===== src/rtl/can_host_mailbox.sv =====
// rtl/can_host_mailbox.sv - host-side TX/RX mailbox responder for one CAN node (optional feature macro: RETX_PRIO_EN)
module can_host_mailbox #(
    parameter int                DATA_SIZE = 64,
    parameter int                ID_SIZE   = 11,
    parameter int                TX_DEPTH  = 4,
    parameter int                RX_DEPTH  = 4,
    parameter int                MAX_RETRY = 3,
    parameter logic [ID_SIZE-1:0] IDLE_ID  = {ID_SIZE{1'b1}}
) (
    input  logic                 clock,
    input  logic                 reset,
    input  logic                 tx_push,
    input  logic [DATA_SIZE-1:0] tx_data,
    input  logic [ID_SIZE-1:0]   tx_id,
    input  logic [ID_SIZE-1:0]   tx_rx_id,
    output logic                 tx_full,
    output logic                 tx_done,
    output logic                 tx_abort,
    output logic                 tx_underrun,
    input  logic                 rx_pop,
    output logic [DATA_SIZE-1:0] rx_data,
    output logic                 rx_valid,
    output logic                 rx_overflow,
    input  logic                 rx_ovf_clr,
    input  logic                 data_in_req,
    input  logic                 data_out_req,
    input  logic [DATA_SIZE-1:0] Rx_packet,
    input  logic                 Retransmit,
    output logic [DATA_SIZE-1:0] In_packet,
    output logic [ID_SIZE-1:0]   Tx_ID,
    output logic [ID_SIZE-1:0]   Rx_ID
);

    localparam int TX_AW = $clog2(TX_DEPTH);
    localparam int TX_CW = TX_AW + 1;
    localparam int RX_AW = $clog2(RX_DEPTH);
    localparam int RX_CW = RX_AW + 1;

    localparam logic [TX_CW-1:0] TX_FULL_CNT = TX_CW'(TX_DEPTH);
    localparam logic [RX_CW-1:0] RX_FULL_CNT = RX_CW'(RX_DEPTH);
    localparam logic [3:0]       RETRY_LIM   = 4'(MAX_RETRY);

    typedef enum logic {
        ST_IDLE,
        ST_INFLIGHT
    } state_t;

    // ---------------- TX mailbox FIFO ----------------
    logic [DATA_SIZE-1:0] r_tx_data [TX_DEPTH];
    logic [ID_SIZE-1:0]   r_tx_id   [TX_DEPTH];
    logic [ID_SIZE-1:0]   r_tx_rxid [TX_DEPTH];
    logic [TX_AW-1:0]     r_tx_wr_ptr;
    logic [TX_AW-1:0]     r_tx_rd_ptr;
    logic [TX_CW-1:0]     r_tx_count;

    logic w_tx_empty;
    logic w_tx_full;
    logic w_tx_pop;
    logic w_tx_wr;

    assign w_tx_empty = (r_tx_count == '0);
    assign w_tx_full  = (r_tx_count == TX_FULL_CNT);
    // A request always consumes the head when one exists; a push into a full
    // FIFO is only accepted when that pop frees a slot in the same cycle.
    assign w_tx_pop   = data_in_req & ~w_tx_empty;
    assign w_tx_wr    = tx_push & (~w_tx_full | w_tx_pop);
    assign tx_full    = w_tx_full;

    // TX storage write; contents need no reset because the pointers gate reads
    always_ff @(posedge clock) begin
        if (w_tx_wr) begin
            r_tx_data[r_tx_wr_ptr] <= tx_data;
            r_tx_id[r_tx_wr_ptr]   <= tx_id;
            r_tx_rxid[r_tx_wr_ptr] <= tx_rx_id;
        end
    end

    // TX pointers and occupancy
    always_ff @(posedge clock) begin
        if (reset) begin
            r_tx_wr_ptr <= '0;
            r_tx_rd_ptr <= '0;
            r_tx_count  <= '0;
        end else begin
            if (w_tx_wr) begin
                r_tx_wr_ptr <= r_tx_wr_ptr + TX_AW'(1);
            end
            if (w_tx_pop) begin
                r_tx_rd_ptr <= r_tx_rd_ptr + TX_AW'(1);
            end
            case ({w_tx_wr, w_tx_pop})
                2'b10:   r_tx_count <= r_tx_count + TX_CW'(1);
                2'b01:   r_tx_count <= r_tx_count - TX_CW'(1);
                default: r_tx_count <= r_tx_count;
            endcase
        end
    end

    // ---------------- Request/retry FSM ----------------
    state_t               r_state;
    state_t               w_nxt_state;
    logic [3:0]           r_retry_cnt;
    logic [3:0]           w_nxt_retry;
    logic [DATA_SIZE-1:0] r_in_packet;
    logic [DATA_SIZE-1:0] w_nxt_in_packet;
    logic [ID_SIZE-1:0]   r_tx_id_out;
    logic [ID_SIZE-1:0]   w_nxt_tx_id;
    logic [ID_SIZE-1:0]   r_rx_id_out;
    logic [ID_SIZE-1:0]   w_nxt_rx_id;
    logic                 r_tx_done;
    logic                 w_nxt_done;
    logic                 r_tx_abort;
    logic                 w_nxt_abort;
    logic                 r_tx_underrun;
    logic                 w_nxt_underrun;

    // State and registered node-facing outputs
    always_ff @(posedge clock) begin
        if (reset) begin
            r_state       <= ST_IDLE;
            r_retry_cnt   <= '0;
            r_in_packet   <= '0;
            r_tx_id_out   <= IDLE_ID;
            r_rx_id_out   <= '0;
            r_tx_done     <= 1'b0;
            r_tx_abort    <= 1'b0;
            r_tx_underrun <= 1'b0;
        end else begin
            r_state       <= w_nxt_state;
            r_retry_cnt   <= w_nxt_retry;
            r_in_packet   <= w_nxt_in_packet;
            r_tx_id_out   <= w_nxt_tx_id;
            r_rx_id_out   <= w_nxt_rx_id;
            r_tx_done     <= w_nxt_done;
            r_tx_abort    <= w_nxt_abort;
            r_tx_underrun <= w_nxt_underrun;
        end
    end

    // Next state: a new request always wins over a same-cycle Retransmit
    always_comb begin
        w_nxt_state     = r_state;
        w_nxt_retry     = r_retry_cnt;
        w_nxt_in_packet = r_in_packet;
        w_nxt_tx_id     = r_tx_id_out;
        w_nxt_rx_id     = r_rx_id_out;
        w_nxt_done      = 1'b0;
        w_nxt_abort     = 1'b0;
        w_nxt_underrun  = 1'b0;

        if (data_in_req) begin
            // Asking for the next frame implies the previous one went out.
            w_nxt_done  = (r_state == ST_INFLIGHT);
            w_nxt_retry = '0;
            if (!w_tx_empty) begin
                w_nxt_in_packet = r_tx_data[r_tx_rd_ptr];
                w_nxt_tx_id     = r_tx_id[r_tx_rd_ptr];
                w_nxt_rx_id     = r_tx_rxid[r_tx_rd_ptr];
                w_nxt_state     = ST_INFLIGHT;
            end else begin
                w_nxt_in_packet = '0;
                w_nxt_tx_id     = IDLE_ID;
                w_nxt_rx_id     = '0;
                w_nxt_underrun  = 1'b1;
                w_nxt_state     = ST_IDLE;
            end
        end else if (Retransmit && (r_state == ST_INFLIGHT)) begin
            if (r_retry_cnt < RETRY_LIM) begin
                w_nxt_retry = r_retry_cnt + 4'd1;
`ifdef RETX_PRIO_EN
                // Highest arbitration priority for the resend; the original
                // identifier is deliberately not restored on later retries.
                w_nxt_tx_id = '0;
`endif
            end else begin
                w_nxt_abort     = 1'b1;
                w_nxt_retry     = '0;
                w_nxt_in_packet = '0;
                w_nxt_tx_id     = IDLE_ID;
                w_nxt_rx_id     = '0;
                w_nxt_state     = ST_IDLE;
            end
        end
    end

    assign In_packet   = r_in_packet;
    assign Tx_ID       = r_tx_id_out;
    assign Rx_ID       = r_rx_id_out;
    assign tx_done     = r_tx_done;
    assign tx_abort    = r_tx_abort;
    assign tx_underrun = r_tx_underrun;

    // ---------------- RX mailbox FIFO ----------------
    logic [DATA_SIZE-1:0] r_rx_mem [RX_DEPTH];
    logic [RX_AW-1:0]     r_rx_wr_ptr;
    logic [RX_AW-1:0]     r_rx_rd_ptr;
    logic [RX_CW-1:0]     r_rx_count;
    logic                 r_rx_overflow;

    logic w_rx_empty;
    logic w_rx_full;
    logic w_rx_pop;
    logic w_rx_wr;
    logic w_rx_ovf;

    assign w_rx_empty = (r_rx_count == '0);
    assign w_rx_full  = (r_rx_count == RX_FULL_CNT);
    assign w_rx_pop   = rx_pop & ~w_rx_empty;
    assign w_rx_wr    = data_out_req & (~w_rx_full | w_rx_pop);
    assign w_rx_ovf   = data_out_req & w_rx_full & ~w_rx_pop;

    // RX storage write
    always_ff @(posedge clock) begin
        if (w_rx_wr) begin
            r_rx_mem[r_rx_wr_ptr] <= Rx_packet;
        end
    end

    // RX pointers, occupancy and sticky overflow (a new overflow beats clear)
    always_ff @(posedge clock) begin
        if (reset) begin
            r_rx_wr_ptr   <= '0;
            r_rx_rd_ptr   <= '0;
            r_rx_count    <= '0;
            r_rx_overflow <= 1'b0;
        end else begin
            if (w_rx_wr) begin
                r_rx_wr_ptr <= r_rx_wr_ptr + RX_AW'(1);
            end
            if (w_rx_pop) begin
                r_rx_rd_ptr <= r_rx_rd_ptr + RX_AW'(1);
            end
            case ({w_rx_wr, w_rx_pop})
                2'b10:   r_rx_count <= r_rx_count + RX_CW'(1);
                2'b01:   r_rx_count <= r_rx_count - RX_CW'(1);
                default: r_rx_count <= r_rx_count;
            endcase
            if (w_rx_ovf) begin
                r_rx_overflow <= 1'b1;
            end else if (rx_ovf_clr) begin
                r_rx_overflow <= 1'b0;
            end
        end
    end

    assign rx_data     = r_rx_mem[r_rx_rd_ptr];
    assign rx_valid    = ~w_rx_empty;
    assign rx_overflow = r_rx_overflow;

endmodule


===== config.mk =====
export PLATFORM = asap7
export DESIGN_NAME = can_host_mailbox
export DESIGN_NICKNAME = d
export VERILOG_FILES = /design/src/rtl/can_host_mailbox.sv
export SDC_FILE = /design/constraint.sdc
export NUM_CORES = 1
export LEC_CHECK = 0
export BUFFER_PORTS_ARGS = -buffer_cell BUFx3_ASAP7_75t_R
export CAP_MARGIN = 20
export CORE_ASPECT_RATIO = 1.5
export CORE_UTILIZATION = 54
export CORNER = WC
export CTS_CLUSTER_DIAMETER = 8
export DETAILED_ROUTE_END_ITERATION = 7
export PLACE_DENSITY = 0.86
export SLEW_MARGIN = 20
export SYNTH_ARGS = -nofsm -noshare
export SYNTH_HDL_FRONTEND = slang
export SYNTH_SLANG_ARGS = --single-unit

===== constraint.sdc =====
# times in ps, capacitances in fF
create_clock -name clock -period 380 [get_ports clock]
set_input_delay 76 -clock clock [delete_from_list [all_inputs] [get_ports clock]]
set_output_delay 76 -clock clock [all_outputs]
set_load 1 [all_outputs]

==> flow_summary_export.csv, run 1 <==
group,metric,value,unit
route,vias,35000,
place,hpwlAfterDp,6470,microns
yosys,synth-simple-area-share,16.1,%
clock_tree,clockBufferDepth,3,
clock_tree,tritoncts,"done",
route,firstDrtPassIters,5,
power_and_ir_drop,p_comb_share,26.8,%
die,ioPinCount,314,
timing,fin_skew,17.6,ps
place,io_buffers,313,
power_and_ir_drop,vdd_drop_max,4180,uV
global_routing,busiest_layer,"M3",
global_routing,grt_overflow,0,
power_and_ir_drop,p_total,5.65,mW
global_routing,grt_pass1_vias,31100,
final_layout,diodes,0,
yosys,syn_inst,3546,
yosys,synth_area_per_cell,0.128,sq um
timing,hold_viol_final,0,
yosys,synth-compound-area-share,28.7,%
yosys,synth_common_cells,"DFFHQNx1 (711), AO21x1 (677), INVx1 (409), NOR2x1 (322), NAND2x1 (308)",
flow_run,max-cap-violations,0,
timing,period_minus_slack,559,ps
timing,hold_slack,6.84,ps
final_layout,multiInputGateArea,210,sq um
route,drt-m2-wl,3440,microns
route,antenna_left,0,
outcome,violations,"setup timing",
yosys,async_flop_share,0,%
power_and_ir_drop,leakage,7400,nW
die,die_w,25.6,microns
yosys,ys_types,33,
clock_tree,clk_pin_slew_worst_paths,30,ps
setup_path,setup.worst_path.start_class,"register",
route,drt-initial-drc-count,931,
global_routing,use_m3,28.7,%
power_and_ir_drop,swShare,27.8,%
setup_path,rr_worst_depth,10,
power_and_ir_drop,power.share.clock,23.9,%
timing,fmax,1790,MHz
setup_path,crit_required,304,ps
global_routing,grt_usage,12.8,%
setup_path,cp-end-kind,"output port",
place,place_congestion,0.577,
yosys,seq_area_frac_synth,45.8,%
yosys,post-synth-top-area-fraction,45.8,%
yosys,synthAdderAreaFrac,0,%
power_and_ir_drop,sequentialPowerShare,49.3,%
yosys,synth_area,452,sq um
setup_path,r2r_slack,-63,ps
power_and_ir_drop,switching_power,1.57,mW
final_layout,syn2layout_area_growth,22.4,%
final_layout,nFillCells,3031,
final_layout,post_route_cells_drive_above_1_share,37.2,%
place,dp.cells,4012,
timing,maxSlewHeadroom,9.65,%
global_routing,grt_max_degree,51,
timing,min_period_over_period,147,%
final_layout,fin_nets,4359,
timing,tightest_slew,289,ps
route,wl_per_cell,2.62,microns
place,dpl_worst_slack,-34.2,ps
final_layout,stdcell_count,4491,
route,wl_m4,1690,microns
yosys,ys.flop_type,"DFFHQNx1",
yosys,syn-num-nets,3704,
timing,rsz0062_at_grt,"true",
route,wl,11800,microns
setup_path,worstPathArrival,483,ps
clock_tree,cts_sinks,711,
yosys,synth_comb_area_leader,"compound AO/OA/AOI/OAI gates",
setup_path,critPathKind,"register to output port",
clock_tree,h-tree-depth,2,
power_and_ir_drop,internal-power,4.07,mW
timing,fin_setup_tns,-17401,ps
clock_tree,clock_latency,143,ps
hold_path,hold_class,"input port to register",
global_routing,gr-usage-m4,3.04,%
outcome,outcome,"finished with violations",
global_routing,use_m2,27.3,%
timing,finalMaxSlewViolations,0,
clock_tree,numCtsBuffers,39,
power_and_ir_drop,pwr_density_cell,10200,mW/mm^2
global_routing,grt_first_pass_wirelength,16000,microns
route,drc,0,
yosys,yosys-top-cells-area,"DFFHQNx1 (46%), AO21x1 (13%), OA211x2 (6.3%)",
timing,setup_viol,424,
setup_path,path_max_fanout,23,
die,rows,130,
final_layout,register_area,207,sq um
hold_path,hold_path_depth,4,
yosys,synth_xor_area_share,0.106,%
yosys,yosysTopAreaCell,"DFFHQNx1",
die,die_h,37.4,microns
die,core,828,sq um
yosys,synth.most_common_cell,"DFFHQNx1",
route,via_per_inst,7.79,
clock_tree,root_buffer,"BUFx8",
timing,fin_ws,-179,ps
die,initial_core_util,54.6,%
yosys,ys_seq_elements,711,
die,die-area,960,sq um
yosys,ys_warn_count,1,
route,wl_m3,6160,microns
## flip-flops by register name, indices dropped and copies added, names as in the netlist, 3 cells and up, named ones only
| register | cells |
|---|---|
| r_tx_count | 3 |
| r_rx_count | 3 |
| r_tx_id | 44 |
| r_rx_mem | 256 |
| Rx_ID | 11 |
| In_packet | 64 |
| Tx_ID | 11 |
| r_tx_rxid | 44 |
| r_tx_data | 256 |
## kinds of logic after synthesis
| family | Yosys count |
|---|---|
| xor gates and xnor gates | 3 |
| and+or+nand+nor | 826 |
| buffers and inverters | 700 |
| AOI/OAI and AO/OA | 1306 |
| DFF | 711 |
## layout make-up
class / instances / area share (%)
multi-input cells: 2136 / 38.0
flip-flops and latches: 711 / 37.5
repair buffers: 904 / 16.6
inverters: 409 / 3.26
clock buffers: 59 / 2.87
well taps: 260 / 1.37
clock inverters: 12 / 0.471
## per-stage QoR
step / util, % / area, sq um
floorplan: - / 453
global placement: 58.5 / 485
detailed placement: 58.5 / 485
CTS: 65.0 / 539
global route: 66.8 / 554
finish: 66.8 / 554
## critical path, stage by stage (launching register included)
cell      delay [ps]
DFFHQNx3         125
BUFx6f            49
BUFx12f           41
OA211x2           53
AO21x1            34
BUFx3             28
## timing repair
action,in CTS,in global routing
setup buffers,15,34
hold buffers,306,5
setup endpoints to repair,336,512
gates resized for setup,183,195
pin swaps,6,57
endpoints found under the hold margin,606,5
cloned,26,26
## power groups by stage
stage	clock network (mW)	logic [mW]	registers (mW)
floorplan	0	1.11	2.78
global placement	0	1.31	2.80
detailed placement	0	1.33	2.81
CTS	1.34	1.43	2.76
global route	1.40	1.57	2.81
finish	1.35	1.51	2.79
## per-layer routing
| layer | vias to the layer above | share of wire, % |
|---|---|---|
| M7 | - | 0.0085 |
| M6 | 2 | 0.0085 |
| M5 | 2 | 4.1 |
| M4 | 425 | 14 |
| M3 | 3153 | 52 |
| M2 | 18400 | 29 |
| M1 | 13000 | - |
## cell usage in the layout (no fill, tap or decap), drive strengths merged, types with 5 or more instances in the layout
master | netlist | final
NAND2 | 310 | 310
AO21 | 746 | 746
BUF | 291 | 963
AND3 | 160 | 160
DFFHQN | 711 | 711
NOR2 | 322 | 322
AND2 | 12 | 12
AOI21 | 151 | 151
OA211 | 246 | 246
OR3 | 9 | 9
OA21 | 146 | 146
CKINVDC | 0 | 5
AOI22 | 11 | 11
INV | 409 | 416
## path summary, 6_finish.rpt
path	from	to
setup / recovery	register	rx_data[42]
hold / removal	tx_id[5]	r_tx_id[2][5]
setup reg to reg	r_tx_count[1]	r_tx_rxid[3][1]
hold reg to reg	Tx_ID[9]	Tx_ID[9]
Power figures use the tool's default switching activity.
==> run 2: changes to the inputs <==
- ABC_AREA: not set -> 1
==> run 2 against run 1 <==
The run still ends with setup timing unresolved. Clock skew is 0.97 ps lower. Register-to-register slack worse by 4 ps. Via count is 10% lower. Largest cell class is now sequential cells. Die area is 2.6% lower. Clock power is 7% lower. First-iteration DRC count is 23% lower. Worst hold slack better by 3.6 ps. Core utilization is 0.71 points lower. Synthesized cell count is 8.7% lower. Global-route usage is 0.65 points lower. Worst setup slack better by 13 ps. Total power is 34% higher.
==> flow_summary_export.csv, run 2 <==
group,metric,value,unit
power_and_ir_drop,vdd_drop_max,5690,uV
clock_tree,cts_sinks,711,
setup_path,slowest_stage,"DFFHQNx3",
global_routing,gr-usage-m4,2.71,%
timing,hold_viol_final,0,
yosys,post-synth-top-area-fraction,47.2,%
clock_tree,tritoncts,"done",
yosys,ys_seq_elements,711,
timing,fin_skew,16.7,ps
setup_path,path_max_fanout,12,
global_routing,busiest_layer,"M3",
yosys,syn_inst,3239,
clock_tree,root_buffer,"BUFx8",
timing,rsz0062_at_grt,"true",
route,drt-m2-wl,3320,microns
setup_path,critPathKind,"register to output port",
die,die_h,36.9,microns
final_layout,final_common_cell,"AO21x1",
setup_path,max_stage_delay,113,ps
global_routing,grt_pass1_vias,29300,
final_layout,final_cell_mix,"AO21x1 (924), DFFHQNx1 (707), NOR2x1 (479), BUFx2 (379), BUFx3 (354)",
setup_path,timing.rr.end,"r_tx_data[0][54]",
route,wl_m3,5160,microns
final_layout,nFillCells,3161,
yosys,yosys-top-cells-area,"DFFHQNx1 (47%), AO21x1 (18%), NOR2x1 (12%)",
timing,maxSlewHeadroom,53.2,%
route,vias,31300,
final_layout,multiInputGateArea,206,sq um
setup_path,worstPathArrival,470,ps
setup_path,crit_chain,"BUFx12f > BUFx6f > BUFx2 > AO21x1 > NAND2x1 > BUFx3",
global_routing,use_m2,26.7,%
global_routing,grt_max_degree,52,
power_and_ir_drop,pwr_density_cell,14200,mW/mm^2
timing,tightest_slew,150,ps
setup_path,critPathBufInv,4,
setup_path,crit_required,304,ps
die,die-area,934,sq um
yosys,async_flop_share,0,%
global_routing,grt_overflow,0,
die,rows,129,
yosys,synth.most_common_cell,"AO21x1",
setup_path,r2r_start,"r_tx_count[2]",
yosys,synth_common_cells,"AO21x1 (924), DFFHQNx1 (711), NOR2x1 (611), AO21x2 (320), BUFx2 (131)",
final_layout,syn2layout_area_growth,21.6,%
die,initial_core_util,54.4,%
yosys,synth_area,440,sq um
route,via_per_inst,7.41,
yosys,syn-num-nets,3397,
hold_path,min-delay-start,"tx_data[12]",
route,antenna_left,0,
final_layout,register_area,207,sq um
yosys,ys.flop_type,"DFFHQNx1",
flow_run,max-cap-violations,0,
place,dpl_worst_slack,-26.2,ps
setup_path,rr_worst_depth,9,
place,place_congestion,0.573,
outcome,outcome,"finished with violations",
setup_path,cp_top_family,"buffers and inverters",
route,wl_m4,1140,microns
route,firstDrtPassIters,4,
clock_tree,clockBufferDepth,3,
timing,fin_ws,-166,ps
timing,fin_setup_tns,-30635,ps
yosys,seq_area_frac_synth,47.2,%
final_layout,diodes,0,
place,io_buffers,313,
global_routing,grt_first_pass_wirelength,15000,microns
clock_tree,clk_pin_slew_worst_paths,26,ps
power_and_ir_drop,leakage,7270,nW
timing,setup_viol,631,
timing,fmax,1830,MHz
clock_tree,clock_latency,138,ps
final_layout,post_route_cells_drive_above_1_share,38.4,%
clock_tree,numCtsBuffers,38,
hold_path,hold_class,"input port to register",
route,drc,0,
yosys,synth_area_per_cell,0.136,sq um
outcome,violations,"setup timing",
final_layout,fin_nets,4100,
yosys,ys_warn_count,1,
hold_path,holdPathEnd,"r_tx_data[2][12]",
die,core,809,sq um
timing,min_period_over_period,144,%
route,wl_per_cell,2.33,microns
yosys,yosysTopAreaCell,"DFFHQNx1",
global_routing,grt_usage,12.1,%
hold_path,hold_path_depth,3,
die,die_w,25.3,microns
global_routing,use_m3,27.0,%
timing,finalMaxSlewViolations,0,
route,wl,9860,microns
die,ioPinCount,314,
clock_tree,h-tree-depth,2,
setup_path,setup.worst_path.start_class,"register",
route,drt-initial-drc-count,715,
setup_path,cp-end-kind,"output port",
timing,period_minus_slack,546,ps
place,hpwlAfterDp,6260,microns
setup_path,r2r_slack,-67,ps
yosys,ys_types,30,
==> run 2: changes by cell type after synthesis, moves of 24 or more <==
cell,before,now
AO21x2,69,320
NOR2x1,322,611
OA211x2,246,0
BUFx6f,18,42
AND3x1,159,9
NAND2x1,308,120
BUFx2,215,131
INVx1,409,112
BUFx12f,1,40
OR3x1,9,41
OA21x2,146,45
OAI21x1,3,43
AO21x1,677,924
AOI21x1,151,4
==> run 2: area by class of cell <==
type / instances / area share [%]
Timing Repair inverter: 1 / 0.0218
Inverter: 113 / 0.993
Clock inverter: 10 / 0.404
Sequential cell: 711 / 38.8
Timing Repair Buffer: 913 / 17.2
Multi-Input combinational cell: 2164 / 38.5
Tap cell: 258 / 1.41
Clock buffer: 57 / 2.69
==> run 2: metrics by stage <==
stage                     instance area, sq um  cells  hold WS (ps)  power (mW)  utilization, %
after floorplan                            451   3239          74.0        5.62               -
after global placement                     479   3800          76.2        6.12            59.2
after detailed placement                   479   3800          76.5        6.16            59.2
after CTS                                  529   4200        0.0674        7.52            65.4
after global routing                       535   4227         0.162        7.80            66.1
final                                      535   4227          10.4        7.60            66.1
==> run 2: kinds of logic (layout without fill, tap and decap cells) <==
kind of cell,Yosys count,after routing,synth area share (%)
buffers and inverters,364,1094,7.85
AO/OA/AOI/OAI,1348,1348,28.5
flip-flops,711,711,47.2
XOR/XNOR,7,7,0.255
AND/OR/NAND/NOR,809,809,16.2
==> run 2: worst register-to-register path, delay by kind of cell (launching register included) <==
family                 cells  stage delay [ps]
buffers and inverters      4              133
DFF                        1              113
and+or+nand+nor            3              110
AOI/OAI and AO/OA          2               78
==> run 2: how the worst max path moves through the flow <==
stage | from | end | slack (ps) | cells past startpoint
after floorplan | r_tx_count[0] | r_tx_data[1][0] | -47 | 8
after global placement | register | rx_data[25] | -26 | 5
after detailed placement | register | rx_data[27] | -26 | 5
after CTS | register | rx_data[6] | -165 | 6
after global routing | register | rx_data[11] | -184 | 6
final | register | rx_data[11] | -166 | 6
==> run 2: metal layers <==
metal	up-vias	part of all wire, %
M4	224	12
M6	0	0
M7	-	0
M1	12200	-
M2	16800	34
M3	2162	52
M5	0	2.5
==> run 2: report_power, final <==
group / internal, mW / total [mW] / switching [mW]
logic: 1.73 / 2.87 / 1.14
clock network: 0.634 / 1.25 / 0.613
registers: 2.96 / 3.48 / 0.520
==> run 2: what timing repair did <==
item / in CTS / in global routing
hold endpoints to repair: 604 / 34
setup endpoints to repair: 572 / 684
gates cloned: 23 / 9
hold buffers: 303 / 11
pin swaps: 8 / 5
setup buffers: 7 / 8
resized for setup: 126 / 61
==> run 3: changes to the inputs <==
- CELL_PAD_IN_SITES_DETAIL_PLACEMENT: not set -> 1
- CELL_PAD_IN_SITES_GLOBAL_PLACEMENT: not set -> 1
- CORE_UTILIZATION: 54 -> 43
- PLACE_DENSITY: 0.86 -> 0.85
==> run 3 against run 2 <==
The run still ends with setup timing unresolved. Worst hold slack improved by 8.3 ps. Critical path depth rose by 1. Total power up 8.2%. Critical path type unchanged. Non-clock buffer count is 56 higher. Clock skew is 0.48 ps higher. Design area increased by 6.4%. Worst setup slack worse by 27 ps.
==> flow_summary_export.csv, run 3 (synthesis gave the netlist of run 2 again) <==
group,metric,value,unit
global_routing,grt_overflow,0,
setup_path,timing.rr.end,"r_tx_data[2][39]",
die,rows,144,
timing,period_minus_slack,574,ps
route,wl_m3,7870,microns
timing,fin_skew,17.2,ps
clock_tree,clk_pin_slew_worst_paths,27,ps
final_layout,stdcell_count,4395,
setup_path,cp_top_family,"buffers and inverters",
setup_path,critPathBufInv,4,
final_layout,multiInputGateArea,217,sq um
route,wl,14400,microns
power_and_ir_drop,pwr_density_cell,14500,mW/mm^2
global_routing,grt_pass1_vias,32100,
setup_path,rr_worst_depth,10,
setup_path,cp-end-kind,"output port",
setup_path,crit_chain,"BUFx12f > INVx5 > BUFx12f > AO21x1 > AO21x1 > NAND2x1 > BUFx3",
die,die_w,28.1,microns
final_layout,post_route_cells_drive_above_1_share,44.2,%
hold_path,min-delay-start,"Retransmit",
power_and_ir_drop,vdd_drop_max,5740,uV
place,dp.cells,3910,
timing,tightest_slew,143,ps
setup_path,setup.worst_path.start_class,"register",
die,die-area,0.00116,sq mm
route,vias,34400,
setup_path,crit_required,304,ps
route,wl_m4,1430,microns
outcome,outcome,"finished with violations",
global_routing,grt_first_pass_wirelength,19100,microns
timing,maxSlewHeadroom,55.4,%
route,wl_per_cell,3.27,microns
die,core,0.00101,sq mm
final_layout,nFillCells,6376,
final_layout,final_common_cell,"AO21x1",
timing,finalMaxSlewViolations,0,
clock_tree,h-tree-depth,2,
route,top_layer_used,"M5",
clock_tree,clockBufferDepth,3,
timing,fmax,1740,MHz
global_routing,grt_usage,12.9,%
route,drt-initial-drc-count,657,
timing,fin_ws,-194,ps
route,drt-m2-wl,4670,microns
power_and_ir_drop,internal-power,5.59,mW
timing,rsz0062_at_grt,"true",
clock_tree,cts_sinks,711,
place,place_congestion,0.550,
final_layout,fin_nets,4160,
final_layout,syn2layout_area_growth,29.4,%
timing,setup_viol,740,
clock_tree,root_buffer,"BUFx8",
clock_tree,tritoncts,"done",
clock_tree,numCtsBuffers,41,
final_layout,diodes,0,
clock_tree,clock_latency,143,ps
setup_path,r2r_start,"r_tx_count[0]",
power_and_ir_drop,leakage,8200,nW
route,via_per_inst,7.83,
die,initial_core_util,43.4,%
route,drc,0,
power_and_ir_drop,swShare,31.9,%
setup_path,worstPathArrival,498,ps
die,ioPinCount,314,
setup_path,critPathKind,"register to output port",
outcome,violations,"setup timing",
power_and_ir_drop,p_comb_share,38.4,%
hold_path,holdPathEnd,"r_retry_cnt[0]",
timing,min_period_over_period,151,%
hold_path,hold_class,"input port to register",
flow_run,max-cap-violations,0,
global_routing,grt_max_degree,45,
route,firstDrtPassIters,4,
route,antenna_left,0,
place,io_buffers,313,
setup_path,r2r_slack,-91,ps
final_layout,register_area,207,sq um
power_and_ir_drop,p_total,8.22,mW
timing,hold_viol_final,0,
power_and_ir_drop,power.share.clock,17.9,%
power_and_ir_drop,switching_power,2.63,mW
setup_path,slowest_stage,"DFFHQNx3",
place,hpwlAfterDp,7070,microns
hold_path,hold_path_depth,5,
final_layout,final_cell_mix,"AO21x1 (924), DFFHQNx1 (707), BUFx2 (375), BUFx3 (351), NOR2x2 (328)",
power_and_ir_drop,sequentialPowerShare,43.7,%
setup_path,path_max_fanout,16,
setup_path,max_stage_delay,120,ps
die,die_h,41.2,microns
## run 3: cell count changes in the layout (fill, tap and decap cells not counted), sizes merged
cell / previous run / this run
BUF: 970 / 1032
INV: 120 / 121
CKINVDC: 4 / 6
## run 3: layout make-up
cell class	instances	area share, %
multi-input combinational	2164	38.2
sequential	711	36.5
timing repair buffer	969	18.9
clock buffer	63	3.09
tap	361	1.85
inverter	113	0.938
clock inverter	12	0.505
timing repair inverter	2	0.0282
## run 3: timing repair
item                                    4_1_cts  5_1_grt
setup buffers                                28       11
endpoints found under the hold margin       605        5
gates resized for setup                     245      320
cloned                                       37       31
hold buffers                                309        2
endpoints found under the setup margin      605      783
pin swaps                                    27       12
## run 3: worst max path at each step
stage	cells past startpoint	to	slack, ps	from
global route	7	rx_data[9]	-204	register
detailed placement	8	r_tx_data[3][0]	-43	r_tx_count[1]
floorplan	8	r_tx_data[1][0]	-47	r_tx_count[0]
global placement	8	r_tx_data[3][4]	-40	r_tx_count[1]
CTS	6	rx_data[11]	-180	register
finish	7	rx_data[9]	-194	register
## run 3: layer usage
metal | up-vias | track usage, %
M6 | 0 | 0
M1 | 12300 | -
M5 | 0 | 1.98
M7 | - | 0
M2 | 19400 | 27.2
M4 | 307 | 2.99
M3 | 2379 | 29.6
## run 3: worst min-delay path, delay by kind of cell
kind	cells	cell delay (ps)
buffers and inverters	2	49
AND/OR/NAND/NOR	3	55
## run 3: stage by stage
| step | setup slack [ps] | TNS, ps | instance area (sq um) | hold slack (ps) | util (%) |
|---|---|---|---|---|---|
| CTS | -180 | -25355 | 547 | 0.0394 | 54.0 |
| global route | -204 | -47819 | 569 | 11.8 | 56.2 |
| floorplan | -47.4 | -20461 | 451 | 74.0 | - |
| global placement | -39.5 | -9791 | 483 | 76.0 | 47.7 |
| detailed placement | -42.6 | -11504 | 483 | 76.6 | 47.7 |
| finish | -194 | -39851 | 569 | 18.7 | 56.2 |
## run 3: power by group through the flow
stage | clock (mW) | sequential (mW) | combinational [mW]
2_1_floorplan | 0 | 3.46 | 2.16
3_3_place_gp | 0 | 3.50 | 2.64
3_5_place_dp | 0 | 3.52 | 2.68
4_1_cts | 1.45 | 3.48 | 2.90
5_1_grt | 1.51 | 3.62 | 3.26
6_report | 1.47 | 3.59 | 3.16
